**config.mk**
```make
export PLATFORM = ihp-sg13g2
export DESIGN_NAME = kf8259_in_service_sequencer
export DESIGN_NICKNAME = d
export VERILOG_FILES = /design/src/rtl/kf8259_in_service_sequencer.sv
export SDC_FILE = /design/constraint.sdc
export NUM_CORES = 1
export LEC_CHECK = 0
export BUFFER_PORTS_ARGS = -buffer_cell sg13g2_buf_2
export CORE_AREA = 18 18 127 130
export CTS_CLUSTER_DIAMETER = 100
export DETAILED_ROUTE_END_ITERATION = 12
export DIE_AREA = 0 0 145 148
export GPL_TIMING_DRIVEN = 0
export SLEW_MARGIN = 10
export SYNTH_ARGS = -nofsm -noshare
export SYNTH_HDL_FRONTEND = slang
export SYNTH_SLANG_ARGS = --single-unit
```
**constraint.sdc**
```tcl
create_clock -name clock -period 3.8 [get_ports clock]
set_input_delay 0.76 -clock clock [delete_from_list [all_inputs] [get_ports clock]]
set_output_delay 0.76 -clock clock [all_outputs]
set_load 0.005 [all_outputs]
```
**src/rtl/kf8259_in_service_sequencer.sv**
```systemverilog
// 8259 in-service sequencer: INTA acknowledge FSM, ISR, EOI and
// priority rotation feedback for the priority resolver.
module kf8259_in_service_sequencer #(
  parameter logic [2:0] SPURIOUS_LEVEL = 3'd7,
  parameter logic [2:0] RESET_ROTATE   = 3'b111
) (
  input  logic       clock,
  input  logic       reset,
  input  logic [7:0] interrupt,
  input  logic       ack_pulse,
  input  logic       ack_mode_8086,
  input  logic       auto_eoi_config,
  input  logic       ocw2_strobe,
  input  logic [2:0] ocw2_cmd,
  input  logic [2:0] ocw2_level,
  output logic [7:0] in_service_register,
  output logic [7:0] highest_level_in_service,
  output logic [2:0] priority_rotate,
  output logic [1:0] ack_phase,
  output logic [2:0] latched_level,
  output logic [7:0] clear_request,
  output logic       end_of_ack
);

  typedef enum logic [1:0] {
    IDLE = 2'd0,
    ACK1 = 2'd1,
    ACK2 = 2'd2,
    ACK3 = 2'd3
  } state_t;

  state_t     state, state_n;
  logic       auto_rotate, auto_rotate_n;
  logic       spurious, spurious_n;
  logic [7:0] isr_n;
  logic [2:0] rotate_n;
  logic [2:0] level_n;
  logic [7:0] clr_req_n;
  logic       eoa_n;
  logic       hl_found;
  logic [2:0] hl_idx;
  logic [2:0] hl_lvl;
  logic [2:0] intr_idx;
  logic [7:0] set_bits;
  logic [7:0] aeoi_clr;
  logic [7:0] ocw_clr;

  assign ack_phase = state;

  // Highest-priority ISR bit, scanning from level rotate+1 upward.
  always_comb begin
    hl_found = 1'b0;
    hl_idx   = 3'd0;
    hl_lvl   = 3'd0;
    for (int k = 0; k < 8; k++) begin
      hl_lvl = priority_rotate + 3'd1 + k[2:0];
      if (!hl_found && in_service_register[hl_lvl]) begin
        hl_found = 1'b1;
        hl_idx   = hl_lvl;
      end
    end
    highest_level_in_service =
      hl_found ? (8'd1 << hl_idx) : 8'd0;
  end

  // Index of the resolver winner.
  always_comb begin
    intr_idx = 3'd0;
    for (int i = 0; i < 8; i++) begin
      if (interrupt[i]) intr_idx = 3'(i);
    end
  end

  // Acknowledge FSM, AEOI and OCW2 next-state logic.
  always_comb begin
    state_n       = state;
    level_n       = latched_level;
    spurious_n    = spurious;
    clr_req_n     = 8'd0;
    eoa_n         = 1'b0;
    set_bits      = 8'd0;
    aeoi_clr      = 8'd0;
    ocw_clr       = 8'd0;
    rotate_n      = priority_rotate;
    auto_rotate_n = auto_rotate;

    unique case (state)
      IDLE, ACK1: begin
        if (ack_pulse) begin
          state_n = ACK2;
          if (interrupt != 8'd0) begin
            level_n    = intr_idx;
            set_bits   = 8'd1 << intr_idx;
            clr_req_n  = interrupt;
            spurious_n = 1'b0;
          end else begin
            level_n    = SPURIOUS_LEVEL;
            spurious_n = 1'b1;
          end
        end
      end
      ACK2: begin
        if (ack_pulse) begin
          if (ack_mode_8086) begin
            state_n = IDLE;
            eoa_n   = 1'b1;
          end else begin
            state_n = ACK3;
          end
        end
      end
      ACK3: begin
        if (ack_pulse) begin
          state_n = IDLE;
          eoa_n   = 1'b1;
        end
      end
    endcase

    if (eoa_n && auto_eoi_config && !spurious) begin
      aeoi_clr = 8'd1 << latched_level;
      if (auto_rotate) rotate_n = latched_level;
    end

    if (ocw2_strobe) begin
      unique case (ocw2_cmd)
        3'b001: ocw_clr = highest_level_in_service;
        3'b011: ocw_clr = 8'd1 << ocw2_level;
        3'b101: begin
          if (hl_found) begin
            ocw_clr  = highest_level_in_service;
            rotate_n = hl_idx;
          end
        end
        3'b111: begin
          ocw_clr  = 8'd1 << ocw2_level;
          rotate_n = ocw2_level;
        end
        3'b110: rotate_n = ocw2_level;
        3'b100: auto_rotate_n = 1'b1;
        3'b000: auto_rotate_n = 1'b0;
        3'b010: ;
      endcase
    end

    isr_n = (in_service_register & ~(ocw_clr | aeoi_clr))
          | set_bits;
  end

  // Register all state and pulse outputs.
  always_ff @(posedge clock or posedge reset) begin
    if (reset) begin
      state               <= IDLE;
      in_service_register <= 8'd0;
      priority_rotate     <= RESET_ROTATE;
      latched_level       <= 3'd0;
      clear_request       <= 8'd0;
      end_of_ack          <= 1'b0;
      auto_rotate         <= 1'b0;
      spurious            <= 1'b0;
    end else begin
      state               <= state_n;
      in_service_register <= isr_n;
      priority_rotate     <= rotate_n;
      latched_level       <= level_n;
      clear_request       <= clr_req_n;
      end_of_ack          <= eoa_n;
      auto_rotate         <= auto_rotate_n;
      spurious            <= spurious_n;
    end
  end

endmodule

```
Yosys cells after proc, flatten, opt, wreduce, memory -nomap -nowiden

Cells that the tools add are included.

Add/subtract/negate cells: 8
$lt $le $gt $ge: 8
Eq/ne operators: 12
Shift operators: 4
Muxes and demuxes: 67
Bitwise logic cells: 4
Reductions and logical operators: 27

Operator list:

| kind                                                                 | number |
|---|---|
| 8-bit 2-to-1 mux                                                     | 10 |
| 3-bit 2-to-1 mux                                                     | 19 |
| 3-bit by 4-bit < comparator with 1-bit output, second input constant | 8 |
| 1-bit by 3-bit left shift with 8-bit output, first input constant    | 4 |
| 1-bit binary-select mux with 3-bit select                            | 8 |
| 8-bit one-hot mux with 3 select lines                                | 1 |
| 1-bit 2-to-1 mux                                                     | 21 |
| 8-bit OR                                                             | 2 |
| 3-bit adder, second input constant                                   | 4 |
| 3-bit == test, second input constant                                 | 4 |
| 1-bit logical AND                                                    | 9 |
| 8-bit bitwise AND                                                    | 1 |
| 1-bit zero test                                                      | 8 |
| 2-bit 2-to-1 mux                                                     | 4 |
| 8-bit NOT                                                            | 1 |
| 8-bit nonzero test                                                   | 1 |
| 3-bit by 1-bit adder with 3-bit output, second input constant        | 2 |
| 3-bit by 2-bit adder with 3-bit output, second input constant        | 2 |
| 2-bit != test, second input constant                                 | 3 |
| 2-bit one-hot mux with 3 select lines                                | 1 |
| 3-bit one-hot mux with 2 select lines                                | 1 |
| 2-bit OR reduction                                                   | 3 |
| 2-bit == test, second input constant                                 | 2 |
| 1-bit one-hot mux with 2 select lines                                | 2 |
| 8 further kinds                                                      | 9 |

Flip-flop bits (word level): 27
Input port bits: 20
Output and inout port bits: 33
Word-level logic and storage cells: 138

Longest topological paths before layout

Gate-level depths: netlist of run 1.

Depth after elaboration: 34
Mapped depth: 12
Depth with buffers taken out: 8

Least setup slack after synthesis of run 1

Ideal clock, no wire load.

Kind: reg-to-output
Start: register priority_rotate[2]
End: output highest_level_in_service[3]
Arrival: 1.493 ns
Data required time: 3.040 ns
Path slack: 1.547 ns
Stages on the path, launching flop included: 11
Path buffers: 2
Cells stage by stage: dfrbpq_1 > buf_16 > buf_16 > mux4_1 > nand2_1 > nand4_1 > o21ai_1 > a21oi_1 > mux4_1 > or2_1 > nor2_1

Word-level cells in the longest chain between the ends: 27
Elaborated cells between the ends (all ways): 56
Classes of those cells: 8 x add/sub; 1 x shift; 33 x mux; 14 x reduce/logical

RTL lines:

| what                                                                                            | line | source |
|---|---|---|
| start: declaration                                                                              | 18   | `output logic [2:0] priority_rotate,` |
| start signal: assignment                                                                        | 164  | `priority_rotate <= rotate_n;` |
| 3-bit by 1-bit adder with 3-bit output (*)                                                      | 56   | `hl_lvl = priority_rotate + 3'd1 + k[2:0];` |
| parallel branches: the longest is 25 deep, another holds 3-bit by 1-bit adder with 3-bit output | n/a  |  |
| 8-bit 2-to-1 mux (*)                                                                            | 63   | `hl_found ? (8'd1 << hl_idx) : 8'd0;` |
| end: declaration                                                                                | 17   | `output logic [7:0] highest_level_in_service,` |

Mark *: on every way between the ends. The select of a mux whose other input is x is not followed.

Final worst setup path of run 1

Start: register priority_rotate[1]
End: output highest_level_in_service[4]

The elaborated chain is that of the path after synthesis.

==> results.sh, run 1 <==
export IMPL_outcome="finished clean"
export IMPL_start_util=0.3952
export IMPL_synth_ff_latch_count=27
export IMPL_cts_setup_buffers=0
export IMPL_syn_to_final_growth_pct=15.52
export IMPL_htree_levels=2
export IMPL_dp_hpwl_um=9695
export IMPL_synth_main_ff_cell="dfrbpq_1"
export IMPL_ir_drop_v=0.004063
export IMPL_synth_cell_type_count=29
export IMPL_wl_metal4_um=836
export IMPL_nWellTaps=0
export IMPL_crit_type="flip-flop to primary output"
export IMPL_grt_pass1_wl_um=18240
export IMPL_nFillCells=749
export IMPL_drv_fanout=0
export IMPL_final_layout_size_suffix_gt1_frac=0.1834
export IMPL_drc=0
export IMPL_fp_dieW_um=145
export IMPL_yosys_warnings=1
export IMPL_num_vias=2761
export IMPL_syn_inst=326
export IMPL_synth_top_cell_area_share=0.2815
export IMPL_diodes=0
export IMPL_seq_area_frac_synth=0.2815
export IMPL_setup_viol=0
export IMPL_finalMaxSlewViolations=0
export IMPL_hold_path_class="flip-flop to flip-flop"
export IMPL_synth_area_sq_um=4699
export IMPL_cts_hold_buf=0
export IMPL_hold_slack_ns=0.2974
export IMPL_mostFrequentLayoutCell="buf_2"
export IMPL_grt_max_degree=9
export IMPL_post_place_ws_ns=0.6642
export IMPL_fin_crit_sh=0.8883
export IMPL_fin_crit_ns=3.376
export IMPL_coreArea_sq_um=11890
export IMPL_synth_nets=346
export IMPL_gp_congestion=0.5240
export IMPL_synth_top_area_cell="dfrbpq_1"
export IMPL_cts_sinks=27
export IMPL_pwr_share_seq=0.232
export IMPL_num_rows=29
export IMPL_portBuffers=51
export IMPL_ioPinCount=53
export IMPL_layout_common_cells="59 x buf_2, 34 x o21ai_1, 32 x nor2_1"
export IMPL_cp_data_arrival_time_ns=2.62
export IMPL_grt_pass1_vias=2761
export IMPL_metal2_length_um=5956
export IMPL_hold_viol=0
export IMPL_wl_per_cell_um=28.82
export IMPL_path_clk_slew_ns=0.05
export IMPL_antenna_found_initial=0
export IMPL_grt_overflow=0
export IMPL_p_leak_nw=428.8
export IMPL_grtUsagemetal4=0.003741
export IMPL_via_per_inst=6.751
export IMPL_cts_root_buf="buf_4"
export IMPL_avgSynthCellArea_sq_um=14.42
export IMPL_grt_busiest_layer="Metal2"
export IMPL_crit_path_start_kind="flip-flop"
export IMPL_combPwrFrac=0.719
export IMPL_postRouteAntennaNets=0
export IMPL_p_int_w=0.001284
export IMPL_p_sw_w=0.0009400
export IMPL_regArea_sq_um=1323
export IMPL_max_clock_freq_ghz=0.2962
export IMPL_die_area_sq_um=21460
export IMPL_grtUsagemetal2=0.1976
export IMPL_die_h_um=148
export IMPL_clock_latency_ns=0.20
export IMPL_numCtsBuffers=5
export IMPL_rsz0062_at_grt="no"
export IMPL_p_total_w=0.002224
export IMPL_switching_share=0.4226
export IMPL_tns_ns=0
export IMPL_clk_path_buf_depth=2
export IMPL_ys_top_cells_by_area="dfrbpq_1 28%, mux4_1 12%, mux2_1 6.6%"
export IMPL_dr_pass1_iters=4
export IMPL_crit_path_max_fanout=8
export IMPL_min_path_cells=2
export IMPL_worst_pin_slew_ns=0.4969
export IMPL_multi_input_area_sq_um=2932
export IMPL_track_usage=0.07391
export IMPL_cts_tree="built"
export IMPL_ctsResizeCount=0
export IMPL_use_metal3=0.1074
export IMPL_end_kind="primary output"
export IMPL_fin_skew_ns=0.006151
export IMPL_drt_first_iter_violations=275
export IMPL_power_density_nw_per_um2=409.7
export IMPL_cp_required_ns=3.04
export IMPL_power_clock_fraction=0.049
export IMPL_wl_metal3_um=4982
export IMPL_max_cap_viol_count=0
export IMPL_wirelength_um=11790
export IMPL_timing_final_ws_setup_ns=0.4243
export IMPL_rr_worst_depth=14
export IMPL_nets=430
export IMPL_slew_headroom=0.8018
[power by group through the flow]
stage / registers [W] / clock network [W] / logic (W)
final: 0.000515 / 0.000109 / 0.00160
after global routing: 0.000523 / 0.000124 / 0.00173
after CTS: 0.000515 / 0.000114 / 0.00159
after detailed placement: 0.000520 / 0 / 0.00159
after global placement: 0.000522 / 0 / 0.00151
after floorplan: 0.000510 / 0 / 0.00111
[Yosys cell counts (9+ instances only)]
| master | n |
|---|---|
| nor2b_1 | 9 |
| o21ai_1 | 34 |
| a21oi_1 | 22 |
| nand3_1 | 15 |
| mux4_1 | 15 |
| nor2_1 | 32 |
| and2_1 | 20 |
| nand2_1 | 30 |
| nand2b_1 | 10 |
| nor4_1 | 10 |
| nor3_1 | 9 |
| mux2_1 | 17 |
| dfrbpq_1 | 27 |
| inv_1 | 19 |
[state kept, by name (all words and copies together), names as in the netlist]
| register | cells |
|---|---|
| priority_rotate | 3 |
| spurious | 1 |
| latched_level | 3 |
| clear_request | 8 |
| auto_rotate | 1 |
| end_of_ack | 1 |
| in_service_register | 8 |
| ack_phase | 2 |
[layout make-up]
cell class,instances,share of cell area
plain buffers,22,0.06283
clock buffers,5,0.01337
inverters,19,0.01905
flip-flops and latches,27,0.2437
clock inverters,1,0.001003
multi-input cells,258,0.5401
repair buffers,77,0.1200
[metrics by stage]
stage | instances | util | cell area, sq um
after floorplan | 326 | - | 4699
after global placement | 377 | 0.4341 | 5162
after detailed placement | 403 | 0.4500 | 5351
after CTS | 409 | 0.4565 | 5429
after global routing | 409 | 0.4565 | 5429
final | 409 | 0.4565 | 5429
[worst paths after layout]
path | slack (ns) | endpoint | startpoint
worst max register to register | 1.36 | in_service_register[2] | priority_rotate[1]
max in group asynchronous | 2.22 | clear_request[6] | reset
min in group asynchronous | 0.85 | priority_rotate[2] | reset
worst max-delay path | 0.42 | highest_level_in_service[4] | priority_rotate[1]
worst min-delay path | 0.30 | spurious | spurious
worst min register to register | 0.30 | spurious | spurious
[layer usage]
layer | up-vias | share of wire
Metal3 | 118 | 0.42
Metal5 | - | 0.0010
Metal4 | 3 | 0.071
Metal2 | 1279 | 0.51
Metal1 | 1361 | -
[cell families after synthesis]
family          synth area share
mux                       0.1873
buf+inv                  0.09460
simple gates              0.2803
compound gates            0.1532
xor+xnor                0.003089
flops                     0.2815
[worst max-delay path, cell delays in order (launching register included)]
cell      delay, ns
dfrbpq_1       0.22
buf_16         0.10
buf_8          0.07
buf_1          0.17
buf_1          0.17
buf_1          0.23
o21ai_1        0.12
mux2_1         0.13
or3_1          0.15
nor4_1         0.33
or2_1          0.17
buf_2          0.08
buf_1          0.17
inv_1          0.11
nor2_1         0.09
buf_2          0.09
No activity file was read; power rests on OpenSTA's default activity.
==> run 2, diff against run 1 <==
ABC_AREA = 1   (was not set)
CORE_AREA = 18 18 117 120   (was 18 18 127 130)
DIE_AREA = 0 0 135 138   (was 0 0 145 148)
==> results.sh, run 2 <==
export IMPL_worst_pin_slew_ns=0.2948
export IMPL_fin_crit_ns=3.328
export IMPL_cts_tree="built"
export IMPL_syn_to_final_growth_pct=16.64
export IMPL_synth_area_sq_um=3914
export IMPL_syn_inst=340
export IMPL_layout_common_cells="83 x nand2_1, 56 x inv_1, 52 x buf_2"
export IMPL_grt_busiest_layer="Metal2"
export IMPL_fin_skew_ns=0.004424
export IMPL_dr_pass1_iters=4
export IMPL_crit_path_max_incr_delay_ns=0.22
export IMPL_slew_headroom=0.8824
export IMPL_tns_ns=0
export IMPL_crit_family="simple AND/OR/NAND/NOR gates"
export IMPL_reg_top3="clear_request: 8 flops, in_service_register: 8 flops"
export IMPL_crit_path_start_kind="flip-flop"
export IMPL_cp_slowest_cell="dfrbpq_1"
export IMPL_clock_latency_ns=0.20
export IMPL_max_clock_freq_ghz=0.3005
export IMPL_worst_path_buf_inv=6
export IMPL_grt_overflow=0
export IMPL_cp_required_ns=3.04
export IMPL_nets=433
export IMPL_die_h_um=138
export IMPL_synth_ff_latch_count=27
export IMPL_cts_hold_buf=0
export IMPL_track_usage=0.06412
export IMPL_yosysMostFrequentCell="nand2_1"
export IMPL_cp_data_arrival_time_ns=2.57
export IMPL_synth_nets=360
export IMPL_clk_path_buf_depth=2
export IMPL_num_rows=26
export IMPL_wl_per_cell_um=20.87
export IMPL_hold_path_class="flip-flop to flip-flop"
export IMPL_path_cells="buf_16, buf_1, buf_8, buf_1, o21ai_1, o21ai_1, nand2_1, a21oi_2, nand3_1, nor3_2, nand3_1, nand2_1, nand2_1, nand2_2, buf_1, nand2_1, nor2_1, buf_2"
export IMPL_rsz0062_at_grt="no"
export IMPL_mostFrequentLayoutCell="nand2_1"
export IMPL_diodes=0
export IMPL_synth_main_ff_cell="dfrbpq_1"
export IMPL_antenna_found_initial=0
export IMPL_setup_viol=0
export IMPL_finalMaxSlewViolations=0
export IMPL_final_core_util=0.4720
export IMPL_postRouteAntennaNets=0
export IMPL_cp_common_cell="nand2_1"
export IMPL_gp_congestion=0.5096
export IMPL_numCtsBuffers=5
export IMPL_path_clk_slew_ns=0.05
export IMPL_crit_type="flip-flop to primary output"
export IMPL_synth_top_area_cell="dfrbpq_1"
export IMPL_cts_root_buf="buf_4"
export IMPL_grtUsagemetal4=0
export IMPL_start_util=0.4047
export IMPL_synth_top_cell_area_share=0.3380
export IMPL_ioPinCount=53
export IMPL_drc=0
export IMPL_yosys_warnings=1
export IMPL_seq_area_frac_synth=0.3380
export IMPL_drt_first_iter_violations=141
export IMPL_num_vias=2301
export IMPL_grtUsagemetal2=0.1607
export IMPL_ys_top_cells_by_area="dfrbpq_1 34%, nand2_1 15%, inv_1 7.6%"
export IMPL_fp_dieW_um=135
export IMPL_cts_sinks=27
export IMPL_cts_setup_buffers=0
export IMPL_crit_path_max_fanout=8
export IMPL_avgSynthCellArea_sq_um=11.51
export IMPL_grt_pass1_wl_um=13790
export IMPL_ctsResizeCount=0
export IMPL_grt_pass1_vias=2296
export IMPL_htree_levels=2
export IMPL_final_layout_size_suffix_gt1_frac=0.1772
export IMPL_dp_hpwl_um=7329
export IMPL_nWellTaps=0
export IMPL_grt_max_degree=9
export IMPL_end_kind="primary output"
export IMPL_max_cap_viol_count=0
export IMPL_use_metal3=0.1015
export IMPL_synth_cell_type_count=28
export IMPL_outcome="finished clean"
export IMPL_wirelength_um=8598
export IMPL_via_per_inst=5.585
export IMPL_hold_viol=0
export IMPL_coreArea_sq_um=9671
export IMPL_fin_crit_sh=0.8759
export IMPL_die_area_sq_um=18630
export IMPL_drv_fanout=0
export IMPL_netlist_top_cells_count="83 x nand2_1, 55 x inv_1, 37 x nor2_1, 29 x nand3_1, 27 x dfrbpq_1"
export IMPL_portBuffers=52
## run 2: cell count changes after synthesis, moves of 8 or more
| cell | change |
|---|---|
| nand2b_1 | -9 |
| mux4_1 | -15 |
| nand2_1 | +53 |
| mux2_1 | -17 |
| nand3_1 | +14 |
| o21ai_1 | -12 |
| buf_2 | -8 |
| nor3_1 | +10 |
| nor4_1 | -8 |
| inv_1 | +36 |
| and2_1 | -19 |
## run 2: logic make-up after synthesis
family / share of synthesized area
simple gates: 0.4219
buf+inv: 0.1076
compound gates: 0.1140
flops: 0.3380
xor+xnor: 0.01855
## run 2: final timing paths
check                                    from                           to  slack (ns)  depth (start not counted)
max                        priority_rotate[0]  highest_level_in_service[6]        0.47                         18
min                                  spurious                     spurious        0.31                          2
max reg2reg                priority_rotate[0]       in_service_register[3]        1.20                         20
min reg2reg                          spurious                     spurious        0.31                          2
max in group asynchronous               reset                  auto_rotate        2.61                          4
min in group asynchronous               reset       in_service_register[4]        1.05                          4
## run 2: layout make-up
cell class,count,area [sq um]
clock inverters,1,5.443
repair buffers,66,573.4
flip-flops and latches,27,1323
inverters,56,306.6
multi-input cells,252,2170
plain buffers,5,114.3
clock buffers,5,72.58
fillers,626,5106
## run 2: tightest hold or removal path: cells and delay by family, from the launching register on
kind	cells	cell delay, ns
DFF	1	0.18
AOI/OAI and AO/OA	1	0.06
buffers and inverters	1	0.04
## run 2: per-stage QoR
step	std cells	hold WS [ns]	setup WS [ns]	instance area (sq um)
after floorplan	340	0.2675	1.549	3914
after global placement	392	0.2868	1.284	4385
after detailed placement	406	0.2981	0.7074	4487
after CTS	412	0.3125	0.4726	4565
after global routing	412	0.3337	0.1869	4565
final	412	0.3075	0.4718	4565
## run 2: layer usage
layer / up-vias / wire length [um]
Metal1: 1263 / -
Metal2: 996 / 4749
Metal3: 40 / 3640
Metal4: 2 / 205
Metal5: - / 2
Power of run 2 is left out: the tool's default activity adds up to more than one toggle a clock period on the data nets, which glitch-free logic cannot reach.
==> run 3, diff against run 2 <==
REMOVE_ABC_BUFFERS = 1   (was not set)
clock period = 2.8 ns   (was 3.8 ns; I/O delays follow)
==> results.sh, run 3 (synthesis results as in run 2) <==
export IMPL_die_area_sq_um=18630
export IMPL_layout_common_cells="78 x nand2_1, 55 x inv_1, 55 x buf_2"
export IMPL_numCtsBuffers=5
export IMPL_holdPathEnd="spurious"
export IMPL_min_path_cells=2
export IMPL_wl_per_cell_um=20.95
export IMPL_htree_levels=2
export IMPL_num_rows=26
export IMPL_grt_overflow=0
export IMPL_finalMaxSlewViolations=0
export IMPL_wirelength_um=8863
export IMPL_grt_pass1_wl_um=13850
export IMPL_tns_ns=0
export IMPL_outcome="finished clean"
export IMPL_start_util=0.4047
export IMPL_crit_family="simple AND/OR/NAND/NOR gates"
export IMPL_max_cap_viol_count=0
export IMPL_mostFrequentLayoutCell="nand2_1"
export IMPL_max_clock_freq_ghz=0.3754
export IMPL_crit_path_max_incr_delay_ns=0.22
export IMPL_postRouteAntennaNets=0
export IMPL_cts_hold_buf=0
export IMPL_portBuffers=52
export IMPL_cts_root_buf="buf_4"
export IMPL_clk_path_buf_depth=2
export IMPL_path_clk_slew_ns=0.05
export IMPL_fin_skew_ns=0.002214
export IMPL_dpl_cell_area_sq_um=4387
export IMPL_worstHoldStart="spurious"
export IMPL_rr_worst_depth=20
export IMPL_wl_metal4_um=197
export IMPL_nWellTaps=0
export IMPL_syn_to_final_growth_pct=19.70
export IMPL_worst_path_buf_inv=5
export IMPL_cp_slowest_cell="dfrbpq_2"
export IMPL_antenna_found_initial=0
export IMPL_grt_max_degree=9
export IMPL_crit_type="flip-flop to primary output"
export IMPL_drt_first_iter_violations=225
export IMPL_worst_pin_slew_ns=0.3148
export IMPL_r2r_end="in_service_register[3]"
export IMPL_reg2reg_from="priority_rotate[0]"
export IMPL_drc=0
export IMPL_cp_data_arrival_time_ns=2.10
export IMPL_slew_headroom=0.8745
export IMPL_num_vias=2406
export IMPL_final_layout_size_suffix_gt1_frac=0.2128
export IMPL_track_usage=0.06390
export IMPL_dr_pass1_iters=4
export IMPL_via_per_inst=5.688
export IMPL_die_h_um=138
export IMPL_cp_required_ns=2.24
export IMPL_clock_latency_ns=0.20
export IMPL_coreArea_sq_um=9671
export IMPL_diodes=0
export IMPL_wl_metal3_um=3659
export IMPL_cts_tree="built"
export IMPL_path_cells="buf_8, buf_1, xor2_1, nand2_1, nand3_1, nand2_2, a21oi_2, nand3_1, nor3_2, nand3_1, buf_2, nand2_2, nand2_2, nand2_2, buf_8, nand2_2, nor2_1, buf_2"
export IMPL_fin_crit_sh=0.9513
export IMPL_fin_crit_ns=2.664
export IMPL_grt_pass1_vias=2310
export IMPL_design_area_sq_um=4685
export IMPL_crit_path_start_kind="flip-flop"
export IMPL_hold_viol=0
export IMPL_gp_congestion=0.4991
export IMPL_cp_common_cell="nand2_2"
export IMPL_setup_viol=0
export IMPL_drv_fanout=0
export IMPL_dp_hpwl_um=7081
export IMPL_reg2reg_slack_ns=0.59
export IMPL_reg_top3="clear_request: 8 flops, in_service_register: 8 flops"
export IMPL_ioPinCount=53
export IMPL_hold_path_class="flip-flop to flip-flop"
export IMPL_fp_dieW_um=135
export IMPL_end_kind="primary output"
export IMPL_crit_path_max_fanout=8
export IMPL_nets=444
export IMPL_cts_sinks=27
export IMPL_metal2_length_um=5006
[run 3: repair_timing]
action	4_1_cts	5_1_grt
setup buffers	4	11
endpoints found under the hold margin	0	0
endpoints found under the setup margin	8	8
resized for setup	7	21
pin swaps	3	6
[run 3: area by class of cell]
class | instances | area [sq um]
timing repair buffer | 82 | 758.4
multi-input combinational | 252 | 2215
inverter | 56 | 308.4
clock buffer | 5 | 72.58
sequential | 27 | 1325
clock inverter | 1 | 5.443
fill | 627 | 4986
[run 3: worst max path at each step]
stage	start	to	cells past startpoint
final	priority_rotate[0]	highest_level_in_service[3]	18
after global routing	priority_rotate[0]	highest_level_in_service[3]	19
after CTS	priority_rotate[1]	highest_level_in_service[7]	16
after detailed placement	priority_rotate[0]	highest_level_in_service[7]	18
after global placement	priority_rotate[0]	highest_level_in_service[3]	15
after floorplan	priority_rotate[0]	highest_level_in_service[2]	13
[run 3: per-layer routing]
metal,vias to the layer above,part of all wire,track usage
Metal1,1286,-,-
Metal2,1080,0.56,0.1668
Metal3,40,0.41,0.09592
Metal4,0,0.022,0
Metal5,-,0,0
[run 3: per-stage QoR]
stage / hold slack, ns / worst slack [ns] / util / cells
floorplan: 0.2674 / 0.6160 / - / 335
global placement: 0.2840 / 0.2410 / 0.4417 / 387
detailed placement: 0.2865 / -0.1360 / 0.4537 / 403
CTS: 0.2999 / 0.04278 / 0.4668 / 412
global route: 0.3173 / -0.02829 / 0.4844 / 423
finish: 0.2979 / 0.1362 / 0.4844 / 423
[run 3: worst reg2reg max path: cells and delay by family, from the launching register on]
kind	cells	stage delay, ns
xor+xnor	1	0.19
compound gates	1	0.11
flops	1	0.22
buf+inv	4	0.40
simple gates	14	1.19
Power of run 3 is left out for the same reason.
